===== config.mk =====
export PLATFORM = asap7
export DESIGN_NAME = ysyx_22051013_pipe_ctrl_flat
export DESIGN_NICKNAME = d
export VERILOG_FILES = /design/src/rtl/ysyx_22051013_pipe_ctrl_pkg.sv /design/src/rtl/ysyx_22051013_pipe_ctrl_if.sv /design/src/rtl/ysyx_22051013_pipe_ctrl.sv /design/src/flat_wrapper.sv
export SDC_FILE = /design/constraint.sdc
export NUM_CORES = 1
export LEC_CHECK = 0
export ABC_CLOCK_PERIOD_IN_PS = 260
export BUFFER_PORTS_ARGS = -buffer_cell BUFx2_ASAP7_75t_R
export CAP_MARGIN = 30
export CORE_MARGIN = 1
export CORE_UTILIZATION = 45
export CORNER = BC
export CTS_CLUSTER_SIZE = 10
export DETAILED_ROUTE_END_ITERATION = 8
export PLACE_DENSITY = 0.8
export SLEW_MARGIN = 20
export SYNTH_ARGS = -nofsm -noshare
export SYNTH_HDL_FRONTEND = slang
export SYNTH_SLANG_ARGS = --single-unit

===== constraint.sdc =====
# times in ps, capacitances in fF
create_clock -name clk -period 260 [get_ports clk]
set_input_delay 26 -clock clk [delete_from_list [all_inputs] [get_ports clk]]
set_output_delay 26 -clock clk [all_outputs]
set_load 3 [all_outputs]

===== src/rtl/ysyx_22051013_pipe_ctrl_pkg.sv =====
// Shared definitions for the pipeline hazard/redirect controller:
// PC width, the bubble PC value and the drain state machine encoding.
package ysyx_22051013_pipe_ctrl_pkg;

  localparam int PC_W = 64;

  // PC value carried by a bubble; also the idle value of redirect_pc.
  localparam logic [PC_W-1:0] BUBBLE_PC = '0;

  // RUN: normal operation. DRAIN: a wrong-path fetch is still in flight
  // in the I-cache and must be discarded when it lands in IF/ID.
  typedef enum logic {
    ST_RUN   = 1'b0,
    ST_DRAIN = 1'b1
  } pipe_state_e;

endpackage


===== src/rtl/ysyx_22051013_pipe_ctrl_if.sv =====
// Hazard events from the pipeline stages and the stall/flush/redirect
// controls sent back to the pipeline registers and the PC.
interface ysyx_22051013_pipe_ctrl_if;
  import ysyx_22051013_pipe_ctrl_pkg::*;

  logic            if_busy;
  logic            mem_busy;
  logic            ex_busy;
  logic            id_load_use;
  logic            ex_mispredict;
  logic [PC_W-1:0] ex_target_pc;
  logic            wb_trap;
  logic [PC_W-1:0] trap_pc;

  logic            pc_stall;
  logic            ifid_stall;
  logic            idex_stall;
  logic            exmem_stall;
  logic            memwb_stall;
  logic            ifid_flush;
  logic            idex_flush;
  logic            exmem_flush;
  logic            memwb_flush;
  logic            redirect_valid;
  logic [PC_W-1:0] redirect_pc;

  // Pipeline side: raises events, obeys the controls.
  modport master (
    output if_busy, mem_busy, ex_busy, id_load_use, ex_mispredict,
           ex_target_pc, wb_trap, trap_pc,
    input  pc_stall, ifid_stall, idex_stall, exmem_stall, memwb_stall,
           ifid_flush, idex_flush, exmem_flush, memwb_flush,
           redirect_valid, redirect_pc
  );

  // Controller side: consumes events, drives the controls.
  modport slave (
    input  if_busy, mem_busy, ex_busy, id_load_use, ex_mispredict,
           ex_target_pc, wb_trap, trap_pc,
    output pc_stall, ifid_stall, idex_stall, exmem_stall, memwb_stall,
           ifid_flush, idex_flush, exmem_flush, memwb_flush,
           redirect_valid, redirect_pc
  );

endinterface


===== src/rtl/ysyx_22051013_pipe_ctrl.sv =====
// Central hazard and redirect controller for the 5-stage pipeline.
// A fixed-priority encoder turns stage events into per-register stall and
// flush controls plus a PC redirect; a two-state FSM keeps flushing IF/ID
// while a wrong-path fetch drains; two counters track stalls and redirects.
module ysyx_22051013_pipe_ctrl
  import ysyx_22051013_pipe_ctrl_pkg::*;
(
  input  logic                         clk,
  input  logic                         rst,
  ysyx_22051013_pipe_ctrl_if.slave     bus,
  output logic [31:0]                  stall_cnt,
  output logic [31:0]                  flush_cnt
);

  pipe_state_e state_q, state_d;
  logic [31:0] stall_cnt_q, stall_cnt_d;
  logic [31:0] flush_cnt_q, flush_cnt_d;

  logic            pc_stall;
  logic            ifid_stall, idex_stall, exmem_stall, memwb_stall;
  logic            ifid_flush, idex_flush, exmem_flush, memwb_flush;
  logic            redirect_valid;
  logic [PC_W-1:0] redirect_pc;

  // Priority encoder: trap > D-cache busy > mispredict > EX busy > load-use,
  // then the DRAIN override discards whatever lands in IF/ID.
  always_comb begin
    pc_stall       = 1'b0;
    ifid_stall     = 1'b0;
    idex_stall     = 1'b0;
    exmem_stall    = 1'b0;
    memwb_stall    = 1'b0;
    ifid_flush     = 1'b0;
    idex_flush     = 1'b0;
    exmem_flush    = 1'b0;
    memwb_flush    = 1'b0;
    redirect_valid = 1'b0;
    redirect_pc    = BUBBLE_PC;

    if (bus.wb_trap) begin
      ifid_flush     = 1'b1;
      idex_flush     = 1'b1;
      exmem_flush    = 1'b1;
      memwb_flush    = 1'b1;
      redirect_valid = 1'b1;
      redirect_pc    = bus.trap_pc;
    end else if (bus.mem_busy) begin
      pc_stall    = 1'b1;
      ifid_stall  = 1'b1;
      idex_stall  = 1'b1;
      exmem_stall = 1'b1;
      memwb_flush = 1'b1;
    end else if (bus.ex_mispredict) begin
      ifid_flush     = 1'b1;
      idex_flush     = 1'b1;
      redirect_valid = 1'b1;
      redirect_pc    = bus.ex_target_pc;
    end else if (bus.ex_busy) begin
      pc_stall    = 1'b1;
      ifid_stall  = 1'b1;
      idex_stall  = 1'b1;
      exmem_flush = 1'b1;
    end else if (bus.id_load_use) begin
      pc_stall   = 1'b1;
      ifid_stall = 1'b1;
      idex_flush = 1'b1;
    end

    if (state_q == ST_DRAIN) begin
      ifid_flush = 1'b1;
      ifid_stall = 1'b0;
    end
  end

  // Drive the interface controls from the encoder results.
  always_comb begin
    bus.pc_stall       = pc_stall;
    bus.ifid_stall     = ifid_stall;
    bus.idex_stall     = idex_stall;
    bus.exmem_stall    = exmem_stall;
    bus.memwb_stall    = memwb_stall;
    bus.ifid_flush     = ifid_flush;
    bus.idex_flush     = idex_flush;
    bus.exmem_flush    = exmem_flush;
    bus.memwb_flush    = memwb_flush;
    bus.redirect_valid = redirect_valid;
    bus.redirect_pc    = redirect_pc;
  end

  // Stay in or enter DRAIN while a fetch is outstanding after a redirect;
  // fall back to RUN on the first cycle the I-cache is idle.
  always_comb begin
    state_d = ST_RUN;
    if (bus.if_busy && (redirect_valid || state_q == ST_DRAIN)) begin
      state_d = ST_DRAIN;
    end
  end

  // FSM state register.
  always_ff @(posedge clk) begin
    if (rst) begin
      state_q <= ST_RUN;
    end else begin
      state_q <= state_d;
    end
  end

  // Next counter values; both wrap naturally at 2^32.
  always_comb begin
    stall_cnt_d = stall_cnt_q;
    flush_cnt_d = flush_cnt_q;
    if (pc_stall) begin
      stall_cnt_d = stall_cnt_q + 32'd1;
    end
    if (redirect_valid) begin
      flush_cnt_d = flush_cnt_q + 32'd1;
    end
  end

  // Event counter registers.
  always_ff @(posedge clk) begin
    if (rst) begin
      stall_cnt_q <= '0;
      flush_cnt_q <= '0;
    end else begin
      stall_cnt_q <= stall_cnt_d;
      flush_cnt_q <= flush_cnt_d;
    end
  end

  assign stall_cnt = stall_cnt_q;
  assign flush_cnt = flush_cnt_q;

endmodule


===== src/flat_wrapper.sv =====
// flat-port wrapper written by rule: the top's interface ports become plain ports
module ysyx_22051013_pipe_ctrl_flat import ysyx_22051013_pipe_ctrl_pkg::*;
  (clk, rst, stall_cnt, flush_cnt, bus_if_busy, bus_mem_busy, bus_ex_busy, bus_id_load_use, bus_ex_mispredict, bus_ex_target_pc, bus_wb_trap, bus_trap_pc, bus_pc_stall, bus_ifid_stall, bus_idex_stall, bus_exmem_stall, bus_memwb_stall, bus_ifid_flush, bus_idex_flush, bus_exmem_flush, bus_memwb_flush, bus_redirect_valid, bus_redirect_pc);
  ysyx_22051013_pipe_ctrl_if bus_i ();
  input  logic clk;
  input  logic rst;
  output logic [31:0] stall_cnt;
  output logic [31:0] flush_cnt;
  input wire logic [$bits(bus_i.if_busy)-1:0] bus_if_busy;
  input wire logic [$bits(bus_i.mem_busy)-1:0] bus_mem_busy;
  input wire logic [$bits(bus_i.ex_busy)-1:0] bus_ex_busy;
  input wire logic [$bits(bus_i.id_load_use)-1:0] bus_id_load_use;
  input wire logic [$bits(bus_i.ex_mispredict)-1:0] bus_ex_mispredict;
  input wire logic [$bits(bus_i.ex_target_pc)-1:0] bus_ex_target_pc;
  input wire logic [$bits(bus_i.wb_trap)-1:0] bus_wb_trap;
  input wire logic [$bits(bus_i.trap_pc)-1:0] bus_trap_pc;
  output wire logic [$bits(bus_i.pc_stall)-1:0] bus_pc_stall;
  output wire logic [$bits(bus_i.ifid_stall)-1:0] bus_ifid_stall;
  output wire logic [$bits(bus_i.idex_stall)-1:0] bus_idex_stall;
  output wire logic [$bits(bus_i.exmem_stall)-1:0] bus_exmem_stall;
  output wire logic [$bits(bus_i.memwb_stall)-1:0] bus_memwb_stall;
  output wire logic [$bits(bus_i.ifid_flush)-1:0] bus_ifid_flush;
  output wire logic [$bits(bus_i.idex_flush)-1:0] bus_idex_flush;
  output wire logic [$bits(bus_i.exmem_flush)-1:0] bus_exmem_flush;
  output wire logic [$bits(bus_i.memwb_flush)-1:0] bus_memwb_flush;
  output wire logic [$bits(bus_i.redirect_valid)-1:0] bus_redirect_valid;
  output wire logic [$bits(bus_i.redirect_pc)-1:0] bus_redirect_pc;
  assign bus_i.if_busy = bus_if_busy;
  assign bus_i.mem_busy = bus_mem_busy;
  assign bus_i.ex_busy = bus_ex_busy;
  assign bus_i.id_load_use = bus_id_load_use;
  assign bus_i.ex_mispredict = bus_ex_mispredict;
  assign bus_i.ex_target_pc = bus_ex_target_pc;
  assign bus_i.wb_trap = bus_wb_trap;
  assign bus_i.trap_pc = bus_trap_pc;
  assign bus_pc_stall = bus_i.pc_stall;
  assign bus_ifid_stall = bus_i.ifid_stall;
  assign bus_idex_stall = bus_i.idex_stall;
  assign bus_exmem_stall = bus_i.exmem_stall;
  assign bus_memwb_stall = bus_i.memwb_stall;
  assign bus_ifid_flush = bus_i.ifid_flush;
  assign bus_idex_flush = bus_i.idex_flush;
  assign bus_exmem_flush = bus_i.exmem_flush;
  assign bus_memwb_flush = bus_i.memwb_flush;
  assign bus_redirect_valid = bus_i.redirect_valid;
  assign bus_redirect_pc = bus_i.redirect_pc;
  ysyx_22051013_pipe_ctrl u_core (.clk(clk), .rst(rst), .bus(bus_i), .stall_cnt(stall_cnt), .flush_cnt(flush_cnt));
endmodule

==> impl_metrics.prom, run 1 <==
# TYPE chip_impl_metric gauge
chip_impl_metric{name="syn_avg_cell_area",unit="µm²"} 0.1220
chip_impl_info{name="critical_path.cell_chain",value="OR4x2, OR5x1, OR5x1, XNOR2x2, AND2x2"} 1
chip_impl_metric{name="syn_nets",unit=""} 661
chip_impl_info{name="layout.cells.most_common",value="BUFx2_ASAP7_75t_R"} 1
chip_impl_metric{name="finalSetupViolations",unit=""} 0
chip_impl_metric{name="grtUsageTotal",unit="%"} 12.03
chip_impl_metric{name="floorplan.die_area",unit="µm²"} 194.0
chip_impl_metric{name="p_leak",unit="µW"} 0.05058
chip_impl_metric{name="asyncSetResetFlopFracSynth",unit="%"} 0
chip_impl_metric{name="finalCriticalPeriod",unit="ps"} 213.9
chip_impl_info{name="cp_slowest_cell",value="DFFHQNx1_ASAP7_75t_R"} 1
chip_impl_metric{name="later_pin_clock_latency_in_the_skew_report",unit="ps"} 46
chip_impl_info{name="grt_setup_unrepaired",value="false"} 1
chip_impl_metric{name="clock_sink_count",unit=""} 65
chip_impl_metric{name="hpwl",unit="µm"} 1612
chip_impl_metric{name="numPortBuffers",unit=""} 272
chip_impl_metric{name="fin_setup_tns",unit="ps"} 0
chip_impl_metric{name="synth.top_cell.area_share",unit="%"} 29.60
chip_impl_info{name="outcome",value="completed"} 1
chip_impl_metric{name="drive_above_1_share",unit="%"} 49.43
chip_impl_metric{name="worst-endpoint-required",unit="ps"} 299
chip_impl_metric{name="critPathMaxStageDelay",unit="ps"} 53
chip_impl_metric{name="count_of_final_max_slew_check_failures",unit=""} 0
chip_impl_metric{name="finish.net_count",unit=""} 915
chip_impl_metric{name="resize_count_post_cts",unit=""} 0
chip_impl_metric{name="die_height",unit="µm"} 13.93
chip_impl_metric{name="routedWlPerCell",unit="µm"} 2.284
chip_impl_metric{name="ctsHoldBuffers",unit=""} 1
chip_impl_metric{name="routed_wirelength",unit="µm"} 1985
chip_impl_metric{name="timing.max_slew.rel_slack",unit="%"} 70.46
chip_impl_info{name="path_class",value="register to register"} 1
chip_impl_metric{name="final_hold_viol_count",unit=""} 0
chip_impl_metric{name="std_cell_rows",unit=""} 43
chip_impl_metric{name="placed_cell_area",unit="µm²"} 83.97
chip_impl_metric{name="grt_start_max_net_pins",unit=""} 66
chip_impl_info{name="synthDominantAreaCellType",value="DFFHQNx1_ASAP7_75t_R"} 1
chip_impl_metric{name="detailedRoute.firstPassIterationCount",unit=""} 6
chip_impl_metric{name="worst_clock_skew",unit="ps"} 3.459
chip_impl_metric{name="max_freq",unit="MHz"} 4675
chip_impl_metric{name="count_of_distinct_cell_types_in_the_synthesized_netlist",unit=""} 34
chip_impl_metric{name="synth_seq_cells",unit=""} 65
chip_impl_info{name="root_buffer",value="BUFx4_ASAP7_75t_R"} 1
chip_impl_metric{name="timing.max_cap.violations",unit=""} 0
chip_impl_info{name="ys.flop_type",value="DFFHQNx1_ASAP7_75t_R"} 1
chip_impl_metric{name="drt_iter0_markers",unit=""} 116
chip_impl_metric{name="cts.reportedPaths.clkPinSlew",unit="ps"} 15
chip_impl_metric{name="syn2layout_area_growth",unit="%"} 34.50
chip_impl_info{name="timing.critical_path.from_type",value="register"} 1
chip_impl_metric{name="mean_number_of_vias_per_cell",unit=""} 7.353
chip_impl_info{name="cp_common_cell",value="OR5x1_ASAP7_75t_R"} 1
chip_impl_metric{name="vias",unit=""} 6390
chip_impl_metric{name="critical_path.n_buffers_inverters",unit=""} 0
chip_impl_metric{name="num_antenna_cells",unit=""} 0
chip_impl_info{name="hp-class",value="primary input to register"} 1
chip_impl_metric{name="cts_inserted_buffers",unit=""} 9
chip_impl_metric{name="worst_ep_arrival_time",unit="ps"} 253
chip_impl_metric{name="place.gp.congestion",unit=""} 0.6896
chip_impl_metric{name="htree_levels",unit=""} 3
chip_impl_metric{name="drc_errors",unit=""} 0
chip_impl_metric{name="worst_ir_drop_vdd",unit="mV"} 3.957
chip_impl_metric{name="synthCells",unit=""} 525
chip_impl_metric{name="number_of_global_route_vias_before_repair",unit=""} 6203
chip_impl_metric{name="post-cts-setup-buffer-count",unit=""} 0
chip_impl_info{name="critPathCaptureType",value="register"} 1
chip_impl_metric{name="antenna_violating_nets_post_route",unit=""} 0
chip_impl_metric{name="grt_first_pass_wirelength",unit="µm"} 3009
chip_impl_metric{name="worst-slew-pin-transition",unit="ps"} 94.52
chip_impl_metric{name="path_max_fanout",unit=""} 7
chip_impl_metric{name="yosysWarnings",unit=""} 1
chip_impl_metric{name="ys_seq_area_share",unit="%"} 29.60
chip_impl_metric{name="core_ar",unit="µm²"} 137.9
chip_impl_info{name="critical_path.top_delay_family",value="simple AND/OR/NAND/NOR gates"} 1
chip_impl_info{name="tritoncts",value="built"} 1
chip_impl_metric{name="width_of_the_die",unit="µm"} 13.93
chip_impl_info{name="most-common-layout-cells",value="BUFx2_ASAP7_75t_R (275), INVx1_ASAP7_75t_R (80), DFFHQNx1_ASAP7_75t_R (65)"} 1
chip_impl_metric{name="finalCritPeriodShare",unit="%"} 82.27
chip_impl_metric{name="stdcell_area",unit="µm²"} 86.12
chip_impl_metric{name="floorplan.io_pins",unit=""} 274
chip_impl_metric{name="initial_cell_density_of_the_core",unit="%"} 46.43
chip_impl_metric{name="synthesis.area",unit="µm²"} 64.04
chip_impl_metric{name="grt_overflow_total",unit=""} 0
chip_impl_metric{name="powerDensity",unit="nW/µm²"} 10430
chip_impl_info{name="synth.area.top_cells",value="DFFHQNx1_ASAP7_75t_R (30%), AO22x1_ASAP7_75t_R (13%), INVx1_ASAP7_75t_R (5.5%)"} 1
chip_impl_metric{name="clock_tree.buffer_depth",unit=""} 2
path summary, 6_finish.rpt:
path                                            end  cells past startpoint                               from  slack (ps)
hold reg to reg    u_core.stall_cnt[3]$_SDFFE_PP0P_                      2   u_core.stall_cnt[3]$_SDFFE_PP0P_          49
setup reg to reg  u_core.stall_cnt[18]$_SDFFE_PP0P_                      5  u_core.stall_cnt[10]$_SDFFE_PP0P_          46
hold / removal            u_core.state_q$_SDFF_PP0_                      3                        bus_if_busy           2
setup / recovery  u_core.stall_cnt[18]$_SDFFE_PP0P_                      5  u_core.stall_cnt[10]$_SDFFE_PP0P_          46
worst register-to-register path: cells and delay by family, from the launching register on:
family,cells,stage delay [ps]
xor gates and xnor gates,1,22
DFF,1,53
and+or+nand+nor,4,133
logic make-up after synthesis:
kind of cell | after synthesis | synth area share [%]
AND/OR/NAND/NOR | 200 | 30.58
AO/OA/AOI/OAI | 126 | 25.48
buffers and inverters | 116 | 9.995
flip-flops | 65 | 29.60
XOR/XNOR | 17 | 4.281
other | 1 | 0.06831
through the flow:
stage                     power, µW  hold slack (ps)  util (%)  worst slack [ps]  instances
after floorplan               485.8            25.46         -             49.34        525
after global placement        568.5            37.63     60.88             37.84        853
after detailed placement      569.9            37.80     60.88             35.40        853
after CTS                     897.8            1.460     62.44             47.71        869
after global routing          917.2           0.1730     62.44             40.62        869
final                         898.1            2.006     62.44             46.09        869
layer usage:
| metal | track usage (%) | up-vias | share of wire [%] | routed length, µm |
|---|---|---|---|---|
| M1 | - | 2418 | - | - |
| M2 | 21.70 | 3237 | 30 | 598 |
| M3 | 22.81 | 575 | 45 | 898 |
| M4 | 7.838 | 160 | 15 | 298 |
| M5 | 7.320 | 0 | 9.5 | 189 |
| M6 | 0 | 0 | 0 | 0 |
| M7 | 0 | - | 0 | 0 |
synthesized netlist by cell type (2+ instances only):
master                instances
OR4x2_ASAP7_75t_R             4
AOI21x1_ASAP7_75t_R           3
OR2x2_ASAP7_75t_R            17
BUFx4f_ASAP7_75t_R            2
OR5x1_ASAP7_75t_R            21
AND3x1_ASAP7_75t_R           29
BUFx2_ASAP7_75t_R            31
AND2x2_ASAP7_75t_R           19
OA211x2_ASAP7_75t_R           7
OR4x1_ASAP7_75t_R            29
OR3x1_ASAP7_75t_R            30
OA31x2_ASAP7_75t_R            9
AO31x2_ASAP7_75t_R            2
INVx1_ASAP7_75t_R            80
OAI21x1_ASAP7_75t_R          15
AND5x1_ASAP7_75t_R           13
NOR2x1_ASAP7_75t_R           16
OA21x2_ASAP7_75t_R           16
AND4x1_ASAP7_75t_R            3
AO21x1_ASAP7_75t_R            9
XNOR2x2_ASAP7_75t_R          16
NAND2x1_ASAP7_75t_R          11
DFFHQNx1_ASAP7_75t_R         65
AO22x1_ASAP7_75t_R           64
NOR3x1_ASAP7_75t_R            5
report_power, final:
| group | internal (µW) | leakage (µW) | switching (µW) |
|---|---|---|---|
| combinational | 88.8 | 0.0381 | 85.7 |
| sequential | 380 | 0.0107 | 3.13 |
| clock | 204 | 0.00177 | 137 |
| total | 673 | 0.0506 | 225 |
flip-flops by register name, indices dropped and copies added (netlist names):
name / cells
u_core.flush_cnt: 32
u_core.stall_cnt: 32
u_core.state_q: 1
layout make-up:
class | instances | area (µm²)
well taps | 86 | 2.508
repair buffers | 278 | 20.34
fillers | 689 | 51.80
flip-flops and latches | 65 | 18.95
tie cells | 1 | 0.04374
clock buffers | 15 | 2.085
multi-input cells | 343 | 38.64
inverters | 81 | 3.558
Note: power is estimated with default switching activity, not from simulation.
==> inputs of run 2 (changes only) <==
--- a/config.mk
+++ b/config.mk
@@ -5,11 +5,11 @@
 export SDC_FILE = /design/constraint.sdc
 export NUM_CORES = 1
 export LEC_CHECK = 0
-export ABC_CLOCK_PERIOD_IN_PS = 260
+export ABC_CLOCK_PERIOD_IN_PS = 176
 export BUFFER_PORTS_ARGS = -buffer_cell BUFx2_ASAP7_75t_R
 export CAP_MARGIN = 30
 export CORE_MARGIN = 1
-export CORE_UTILIZATION = 45
+export CORE_UTILIZATION = 43
 export CORNER = BC
 export CTS_CLUSTER_SIZE = 10
 export DETAILED_ROUTE_END_ITERATION = 8
==> constraint.sdc (replaced) <==
# times in ps, capacitances in fF
create_clock -name clk -period 176 [get_ports clk]
set_input_delay 17.6 -clock clk [delete_from_list [all_inputs] [get_ports clk]]
set_output_delay 17.6 -clock clk [all_outputs]
set_load 3 [all_outputs]
==> run 2 against run 1 <==
  * The flow now finishes with violations (setup timing)
  * Via count grew 7.1%
  * Setup slack lost 65 ps
  * Global-route usage grew 0.61 points
  * Combinational power grew 63%
  * Die area grew 4.0%
  * Clock-buffer cell count shrank 1
  * Critical path depth grew 1
==> impl_metrics.prom, run 2 (synthesis gave the netlist of run 1 again) <==
# TYPE chip_impl_metric gauge
chip_impl_metric{name="critPathMaxStageDelay",unit="ps"} 42
chip_impl_info{name="outcome",value="finished, violations left"} 1
chip_impl_metric{name="worst_ep_arrival_time",unit="ps"} 233
chip_impl_metric{name="cts.reportedPaths.clkPinSlew",unit="ps"} 16
chip_impl_metric{name="place.detailed.instances",unit=""} 952
chip_impl_metric{name="later_pin_clock_latency_in_the_skew_report",unit="ps"} 47
chip_impl_info{name="worst_setup_path_startpoint",value="u_core.stall_cnt[6]$_SDFFE_PP0P_"} 1
chip_impl_metric{name="use_m4",unit="%"} 8.440
chip_impl_metric{name="final_cell_count_no_fill",unit=""} 990
chip_impl_metric{name="drt_iter0_markers",unit=""} 184
chip_impl_metric{name="worst_ir_drop_vdd",unit="mV"} 4.843
chip_impl_metric{name="min_delay_path_depth",unit=""} 4
chip_impl_metric{name="finalHoldWorstSlack",unit="ps"} 5.150
chip_impl_metric{name="max_freq",unit="MHz"} 5140
chip_impl_metric{name="detailedRoute.firstPassIterationCount",unit=""} 4
chip_impl_info{name="root_buffer",value="BUFx4_ASAP7_75t_R"} 1
chip_impl_metric{name="antenna_violating_nets_post_route",unit=""} 0
chip_impl_info{name="crit-reg2reg-capture",value="u_core.stall_cnt[19]$_SDFFE_PP0P_"} 1
chip_impl_metric{name="powerDensity",unit="nW/µm²"} 13120
chip_impl_metric{name="hpwl",unit="µm"} 1725
chip_impl_metric{name="timing.max_cap.violations",unit=""} 0
chip_impl_metric{name="finalCritPeriodShare",unit="%"} 110.5
chip_impl_metric{name="setup.reg_to_reg.worst_slack",unit="ps"} -19
chip_impl_info{name="tritoncts",value="built"} 1
chip_impl_info{name="timing.critical_path.from_type",value="register"} 1
chip_impl_info{name="failing_checks",value="setup timing"} 1
chip_impl_metric{name="floorplan.io_pins",unit=""} 274
chip_impl_metric{name="place.gp.congestion",unit=""} 0.6550
chip_impl_metric{name="vias",unit=""} 6845
chip_impl_metric{name="gr-usage-m2",unit="%"} 22.03
chip_impl_info{name="critPathCaptureType",value="register"} 1
chip_impl_metric{name="routed_wirelength",unit="µm"} 2142
chip_impl_metric{name="final_hold_viol_count",unit=""} 0
chip_impl_info{name="critical_path.cell_chain",value="OR4x2, BUFx6f, OR5x1, NOR3x1, XNOR2x2, AND2x2"} 1
chip_impl_info{name="layer_with_the_highest_usage_after_global_routing",value="M3"} 1
chip_impl_metric{name="clock_sink_count",unit=""} 65
chip_impl_info{name="hp-start",value="bus_if_busy"} 1
chip_impl_metric{name="core_ar",unit="µm²"} 144.3
chip_impl_info{name="most-common-layout-cells",value="BUFx2_ASAP7_75t_R (276), BUFx3_ASAP7_75t_R (106), INVx1_ASAP7_75t_R (79)"} 1
chip_impl_metric{name="total_power",unit="µW"} 1293
chip_impl_metric{name="grt.m3_usage",unit="%"} 25.29
chip_impl_info{name="cp_slowest_cell",value="DFFHQNx1_ASAP7_75t_R"} 1
chip_impl_metric{name="syn2layout_area_growth",unit="%"} 53.96
chip_impl_info{name="grt_setup_unrepaired",value="true"} 1
chip_impl_metric{name="finish.net_count",unit=""} 1034
chip_impl_metric{name="finalSetupViolations",unit=""} 47
chip_impl_metric{name="clock_tree.buffer_depth",unit=""} 2
chip_impl_metric{name="die_height",unit="µm"} 14.20
chip_impl_metric{name="p_leak",unit="µW"} 0.07016
chip_impl_metric{name="grtUsageTotal",unit="%"} 12.64
chip_impl_metric{name="htree_levels",unit=""} 3
chip_impl_metric{name="grt_overflow_total",unit=""} 0
chip_impl_metric{name="timing.max_slew.rel_slack",unit="%"} 84.80
chip_impl_metric{name="grt_first_pass_wirelength",unit="µm"} 3235
chip_impl_metric{name="worst-slew-pin-transition",unit="ps"} 48.65
chip_impl_metric{name="grt_start_max_net_pins",unit=""} 35
chip_impl_metric{name="numPortBuffers",unit=""} 272
chip_impl_metric{name="drc_errors",unit=""} 0
chip_impl_metric{name="worst_clock_skew",unit="ps"} 3.513
chip_impl_metric{name="cts_inserted_buffers",unit=""} 9
chip_impl_metric{name="mean_number_of_vias_per_cell",unit=""} 6.914
chip_impl_metric{name="finalCriticalPeriod",unit="ps"} 194.5
chip_impl_info{name="layout.cells.most_common",value="BUFx2_ASAP7_75t_R"} 1
chip_impl_metric{name="width_of_the_die",unit="µm"} 14.20
chip_impl_info{name="timing.rr.start",value="u_core.stall_cnt[6]$_SDFFE_PP0P_"} 1
chip_impl_metric{name="r2r_cells",unit=""} 6
chip_impl_metric{name="worst-endpoint-required",unit="ps"} 215
chip_impl_info{name="hp-class",value="primary input to register"} 1
chip_impl_info{name="path_class",value="register to register"} 1
chip_impl_metric{name="count_of_final_max_slew_check_failures",unit=""} 0
chip_impl_metric{name="num-fill-cells",unit=""} 687
chip_impl_metric{name="routedWlPerCell",unit="µm"} 2.164
chip_impl_metric{name="drive_above_1_share",unit="%"} 58.43
chip_impl_metric{name="initial_cell_density_of_the_core",unit="%"} 44.36
chip_impl_metric{name="worst_slack",unit="ps"} -18.54
chip_impl_metric{name="std_cell_rows",unit=""} 44
chip_impl_metric{name="fin_setup_tns",unit="ps"} -477.6
chip_impl_info{name="hold_end",value="u_core.state_q$_SDFF_PP0_"} 1
chip_impl_metric{name="number_of_global_route_vias_before_repair",unit=""} 6880
chip_impl_metric{name="num_antenna_cells",unit=""} 0
chip_impl_metric{name="detailedPlace.worstSlack",unit="ps"} -28.26
chip_impl_metric{name="floorplan.die_area",unit="µm²"} 201.7
chip_impl_metric{name="path_max_fanout",unit=""} 6
## run 2: changes by cell type in the layout (fill, tap and decap cells not counted), moves of 2 or more
cell	delta
BUFx3_ASAP7_75t_R	+101
BUFx6f_ASAP7_75t_R	+14
OR3x1_ASAP7_75t_R	-6
OR3x2_ASAP7_75t_R	+6
DFFHQNx1_ASAP7_75t_R	-5
DFFHQNx2_ASAP7_75t_R	+5
AND5x1_ASAP7_75t_R	-4
AND5x2_ASAP7_75t_R	+4
BUFx12_ASAP7_75t_R	-2
BUFx4f_ASAP7_75t_R	+2
NOR2x1_ASAP7_75t_R	-2
NOR2x2_ASAP7_75t_R	+2
OR2x6_ASAP7_75t_R	+2
## run 2: worst max-delay path by stage
stage | endpoint | slack (ps) | depth (start not counted)
finish | u_core.stall_cnt[19]$_SDFFE_PP0P_ | -19 | 6
global route | u_core.stall_cnt[19]$_SDFFE_PP0P_ | -22 | 6
CTS | u_core.stall_cnt[19]$_SDFFE_PP0P_ | -14 | 6
detailed placement | u_core.stall_cnt[19]$_SDFFE_PP0P_ | -28 | 6
global placement | u_core.stall_cnt[19]$_SDFFE_PP0P_ | -26 | 6
floorplan | u_core.stall_cnt[30]$_SDFFE_PP0P_ | -30 | 6
## run 2: final cells by class
class	instances	area [µm²]	area share (%)
well taps	88	2.566	2.603
tie cells	1	0.04374	0.04437
multi-input cells	344	39.96	40.54
flip-flops and latches	65	19.03	19.30
clock buffers	14	1.735	1.760
repair buffers	396	31.61	32.06
inverters	81	3.572	3.623
clock inverters	1	0.07290	0.07394
## run 2: metrics by stage
stage | util, % | area (µm²)
floorplan | - | 64.59
global placement | 64.73 | 93.43
detailed placement | 64.73 | 93.43
CTS | 67.06 | 96.80
global route | 68.30 | 98.59
finish | 68.30 | 98.59
## run 2: worst max-delay path: cells and delay by family, from the launching register on
family	cells	cell delay, ps
flops	1	42
simple gates	4	102
xor+xnor	1	26
buf+inv	1	17
## run 2: per-layer routing
metal / vias up / wire [µm]
M1: 2655 / -
M2: 3439 / 621
M3: 588 / 1015
M4: 161 / 334
M5: 2 / 170
M6: 0 / 0
M7: - / 0
## run 2: power breakdown
group | switching (µW) | leakage [µW] | total (µW) | internal [µW]
logic | 133 | 0.0578 | 283 | 150
clock network | 205 | 0.00145 | 446 | 242
registers | 3.43 | 0.0109 | 565 | 561
## run 2: timing repair
item,in CTS,in global routing
setup endpoints to repair,90,74
resized for setup,12,12
setup buffers,7,11
endpoints found under the hold margin,3,0
hold buffers,3,0
cloned,1,1
pin swaps,51,26
==> inputs of run 3 (changes only) <==
--- a/config.mk
+++ b/config.mk
@@ -5,10 +5,9 @@
 export SDC_FILE = /design/constraint.sdc
 export NUM_CORES = 1
 export LEC_CHECK = 0
-export ABC_CLOCK_PERIOD_IN_PS = 176
+export ABC_CLOCK_PERIOD_IN_PS = 170
 export BUFFER_PORTS_ARGS = -buffer_cell BUFx2_ASAP7_75t_R
 export CAP_MARGIN = 30
-export CORE_MARGIN = 1
 export CORE_UTILIZATION = 43
 export CORNER = BC
 export CTS_CLUSTER_SIZE = 10
==> constraint.sdc (replaced) <==
# times in ps, capacitances in fF
create_clock -name clk -period 170 [get_ports clk]
set_input_delay 17 -clock clk [delete_from_list [all_inputs] [get_ports clk]]
set_output_delay 17 -clock clk [all_outputs]
set_load 3 [all_outputs]
==> run 3 against run 2 <==
  * The run still ends with setup timing unresolved
  * Clock power up 20%
  * Fmax increased by 1.5%
  * Cell count is 0.81% lower
  * Sequential share of layout area is 0.11 points higher
  * First-iteration DRC count shrank 12%
  * Routed wire length did not move
  * Critical path depth down 1
  * Power is 8.9% higher
  * Worst hold slack worse by 1.1 ps
  * Cell area decreased by 0.65%
  * Sequential power is 3% higher
  * Clock-buffer cell count increased by 2
  * Critical path type unchanged
  * Largest cell class unchanged
  * Largest power group unchanged
==> impl_metrics.prom, run 3 (synthesis gave the netlist of run 1 again) <==
# TYPE chip_impl_metric gauge
chip_impl_metric{name="hpwl",unit="µm"} 1742
chip_impl_metric{name="worst_slack",unit="ps"} -21.58
chip_impl_metric{name="fin_setup_tns",unit="ps"} -595.3
chip_impl_info{name="tritoncts",value="built"} 1
chip_impl_metric{name="num-fill-cells",unit=""} 748
chip_impl_metric{name="path_max_fanout",unit=""} 4
chip_impl_metric{name="numPortBuffers",unit=""} 272
chip_impl_metric{name="detailedRoute.firstPassIterationCount",unit=""} 4
chip_impl_info{name="timing.critical_path.from_type",value="register"} 1
chip_impl_metric{name="place.gp.congestion",unit=""} 0.6630
chip_impl_info{name="critical_path.cell_chain",value="OR4x2, OR5x1, OR5x1, XNOR2x2, AND2x2"} 1
chip_impl_metric{name="drive_above_1_share",unit="%"} 57.83
chip_impl_metric{name="drt_iter0_markers",unit=""} 162
chip_impl_metric{name="later_pin_clock_latency_in_the_skew_report",unit="ps"} 47
chip_impl_metric{name="timing.max_cap.violations",unit=""} 0
chip_impl_metric{name="routedWlPerCell",unit="µm"} 2.181
chip_impl_metric{name="cts.reportedPaths.clkPinSlew",unit="ps"} 18
chip_impl_info{name="hp-class",value="primary input to register"} 1
chip_impl_metric{name="worst-endpoint-required",unit="ps"} 212
chip_impl_metric{name="p_leak",unit="µW"} 0.06841
chip_impl_metric{name="critPathMaxStageDelay",unit="ps"} 46
chip_impl_metric{name="floorplan.io_pins",unit=""} 274
chip_impl_metric{name="stdcell_area",unit="µm²"} 97.95
chip_impl_metric{name="powerDensity",unit="nW/µm²"} 14370
chip_impl_metric{name="core_ar",unit="µm²"} 144.3
chip_impl_metric{name="grt_overflow_total",unit=""} 0
chip_impl_info{name="root_buffer",value="BUFx4_ASAP7_75t_R"} 1
chip_impl_metric{name="clock_sink_count",unit=""} 65
chip_impl_info{name="path_class",value="register to register"} 1
chip_impl_metric{name="finalCriticalPeriod",unit="ps"} 191.6
chip_impl_metric{name="mean_number_of_vias_per_cell",unit=""} 7.049
chip_impl_metric{name="final_hold_viol_count",unit=""} 0
chip_impl_info{name="cp_slowest_cell",value="DFFHQNx1_ASAP7_75t_R"} 1
chip_impl_metric{name="clock_tree.buffer_depth",unit=""} 2
chip_impl_metric{name="finalSetupViolations",unit=""} 45
chip_impl_metric{name="std_cell_rows",unit=""} 44
chip_impl_metric{name="die_height",unit="µm"} 14.20
chip_impl_metric{name="max_freq",unit="MHz"} 5220
chip_impl_metric{name="worst-slew-pin-transition",unit="ps"} 98.34
chip_impl_metric{name="initial_cell_density_of_the_core",unit="%"} 44.36
chip_impl_metric{name="antenna_violating_nets_post_route",unit=""} 0
chip_impl_metric{name="routed_wirelength",unit="µm"} 2142
chip_impl_info{name="layout.cells.most_common",value="BUFx2_ASAP7_75t_R"} 1
chip_impl_info{name="failing_checks",value="setup timing"} 1
chip_impl_metric{name="worst_clock_skew",unit="ps"} 3.658
chip_impl_metric{name="worst_ep_arrival_time",unit="ps"} 233
chip_impl_info{name="cp_common_cell",value="OR5x1_ASAP7_75t_R"} 1
chip_impl_metric{name="finalCritPeriodShare",unit="%"} 112.7
chip_impl_metric{name="drc_errors",unit=""} 0
chip_impl_metric{name="syn2layout_area_growth",unit="%"} 52.96
chip_impl_metric{name="num_antenna_cells",unit=""} 0
chip_impl_metric{name="number_of_global_route_vias_before_repair",unit=""} 6902
chip_impl_metric{name="finish.net_count",unit=""} 1025
chip_impl_info{name="grt_setup_unrepaired",value="true"} 1
chip_impl_metric{name="grtUsageTotal",unit="%"} 12.73
chip_impl_info{name="outcome",value="finished, violations left"} 1
chip_impl_metric{name="vias",unit=""} 6922
chip_impl_metric{name="placed_cell_area",unit="µm²"} 93.08
chip_impl_metric{name="floorplan.die_area",unit="µm²"} 201.7
chip_impl_metric{name="htree_levels",unit=""} 3
chip_impl_metric{name="count_of_final_max_slew_check_failures",unit=""} 0
chip_impl_metric{name="grt_start_max_net_pins",unit=""} 65
chip_impl_metric{name="grt_first_pass_wirelength",unit="µm"} 3235
chip_impl_metric{name="worst_ir_drop_vdd",unit="mV"} 6.766
chip_impl_metric{name="width_of_the_die",unit="µm"} 14.20
chip_impl_metric{name="cts_inserted_buffers",unit=""} 9
chip_impl_metric{name="timing.max_slew.rel_slack",unit="%"} 69.27
chip_impl_info{name="critPathCaptureType",value="register"} 1
chip_impl_info{name="most-common-layout-cells",value="BUFx2_ASAP7_75t_R (277), BUFx3_ASAP7_75t_R (100), INVx1_ASAP7_75t_R (78)"} 1
[run 3: final timing paths]
kind                                      from                                end  slack (ps)  depth (start not counted)
max reg2reg  u_core.stall_cnt[13]$_SDFFE_PP0P_  u_core.stall_cnt[18]$_SDFFE_PP0P_         -22                          5
min reg2reg          u_core.state_q$_SDFF_PP0_          u_core.state_q$_SDFF_PP0_          51                          2
min                                bus_if_busy          u_core.state_q$_SDFF_PP0_           4                          4
max          u_core.stall_cnt[13]$_SDFFE_PP0P_  u_core.stall_cnt[18]$_SDFFE_PP0P_         -22                          5
[run 3: layout make-up]
class,count,area (µm²),area share (%)
Multi-Input combinational cell,344,39.92,40.76
Clock buffer,16,2.158,2.203
Sequential cell,65,19.01,19.41
Timing Repair Buffer,387,30.62,31.26
Tie cell,1,0.04374,0.04466
Tap cell,88,2.566,2.620
Inverter,81,3.630,3.706
[run 3: routing by layer]
| metal | global-route usage [%] | wire, µm | up-vias | part of all wire (%) |
|---|---|---|---|---|
| M5 | 6.338 | 170 | 2 | 7.9 |
| M6 | 0 | 0 | 0 | 0 |
| M1 | - | - | 2637 | - |
| M2 | 22.21 | 626 | 3527 | 29 |
| M3 | 25.61 | 1010 | 595 | 47 |
| M7 | 0 | 0 | - | 0 |
| M4 | 8.300 | 334 | 161 | 16 |
[run 3: worst max-delay path, delay by kind of cell (launching register included)]
kind | cells | cell delay [ps]
DFF | 1 | 46
and+or+nand+nor | 4 | 118
xor gates and xnor gates | 1 | 22
[run 3: timing repair]
action | in CTS | in global routing
endpoints found under the setup margin | 46 | 51
setup buffers | 10 | 4
hold buffers | 3 | 0
cloned | 1 | 0
hold endpoints to repair | 3 | 0
gates resized for setup | 12 | 10
pin swaps | 55 | 25
[run 3: power by group]
group          switching (µW)  total (µW)  internal, µW
combinational             138         291           154
clock                     213         533           319
sequential               3.23         584           581
total                     354        1410          1050
[run 3: per-stage QoR]
stage | hold slack (ps) | instances | utilization, % | setup slack [ps] | total power (µW)
final | 4.065 | 982 | 67.86 | -21.58 | 1408
after CTS | 2.873 | 978 | 67.44 | -18.28 | 1408
after floorplan | 16.46 | 525 | - | -35.87 | 743.1
after global routing | 1.399 | 982 | 67.86 | -25.07 | 1438
after global placement | 28.55 | 948 | 64.48 | -25.96 | 889.7
after detailed placement | 28.50 | 948 | 64.48 | -27.56 | 892.7
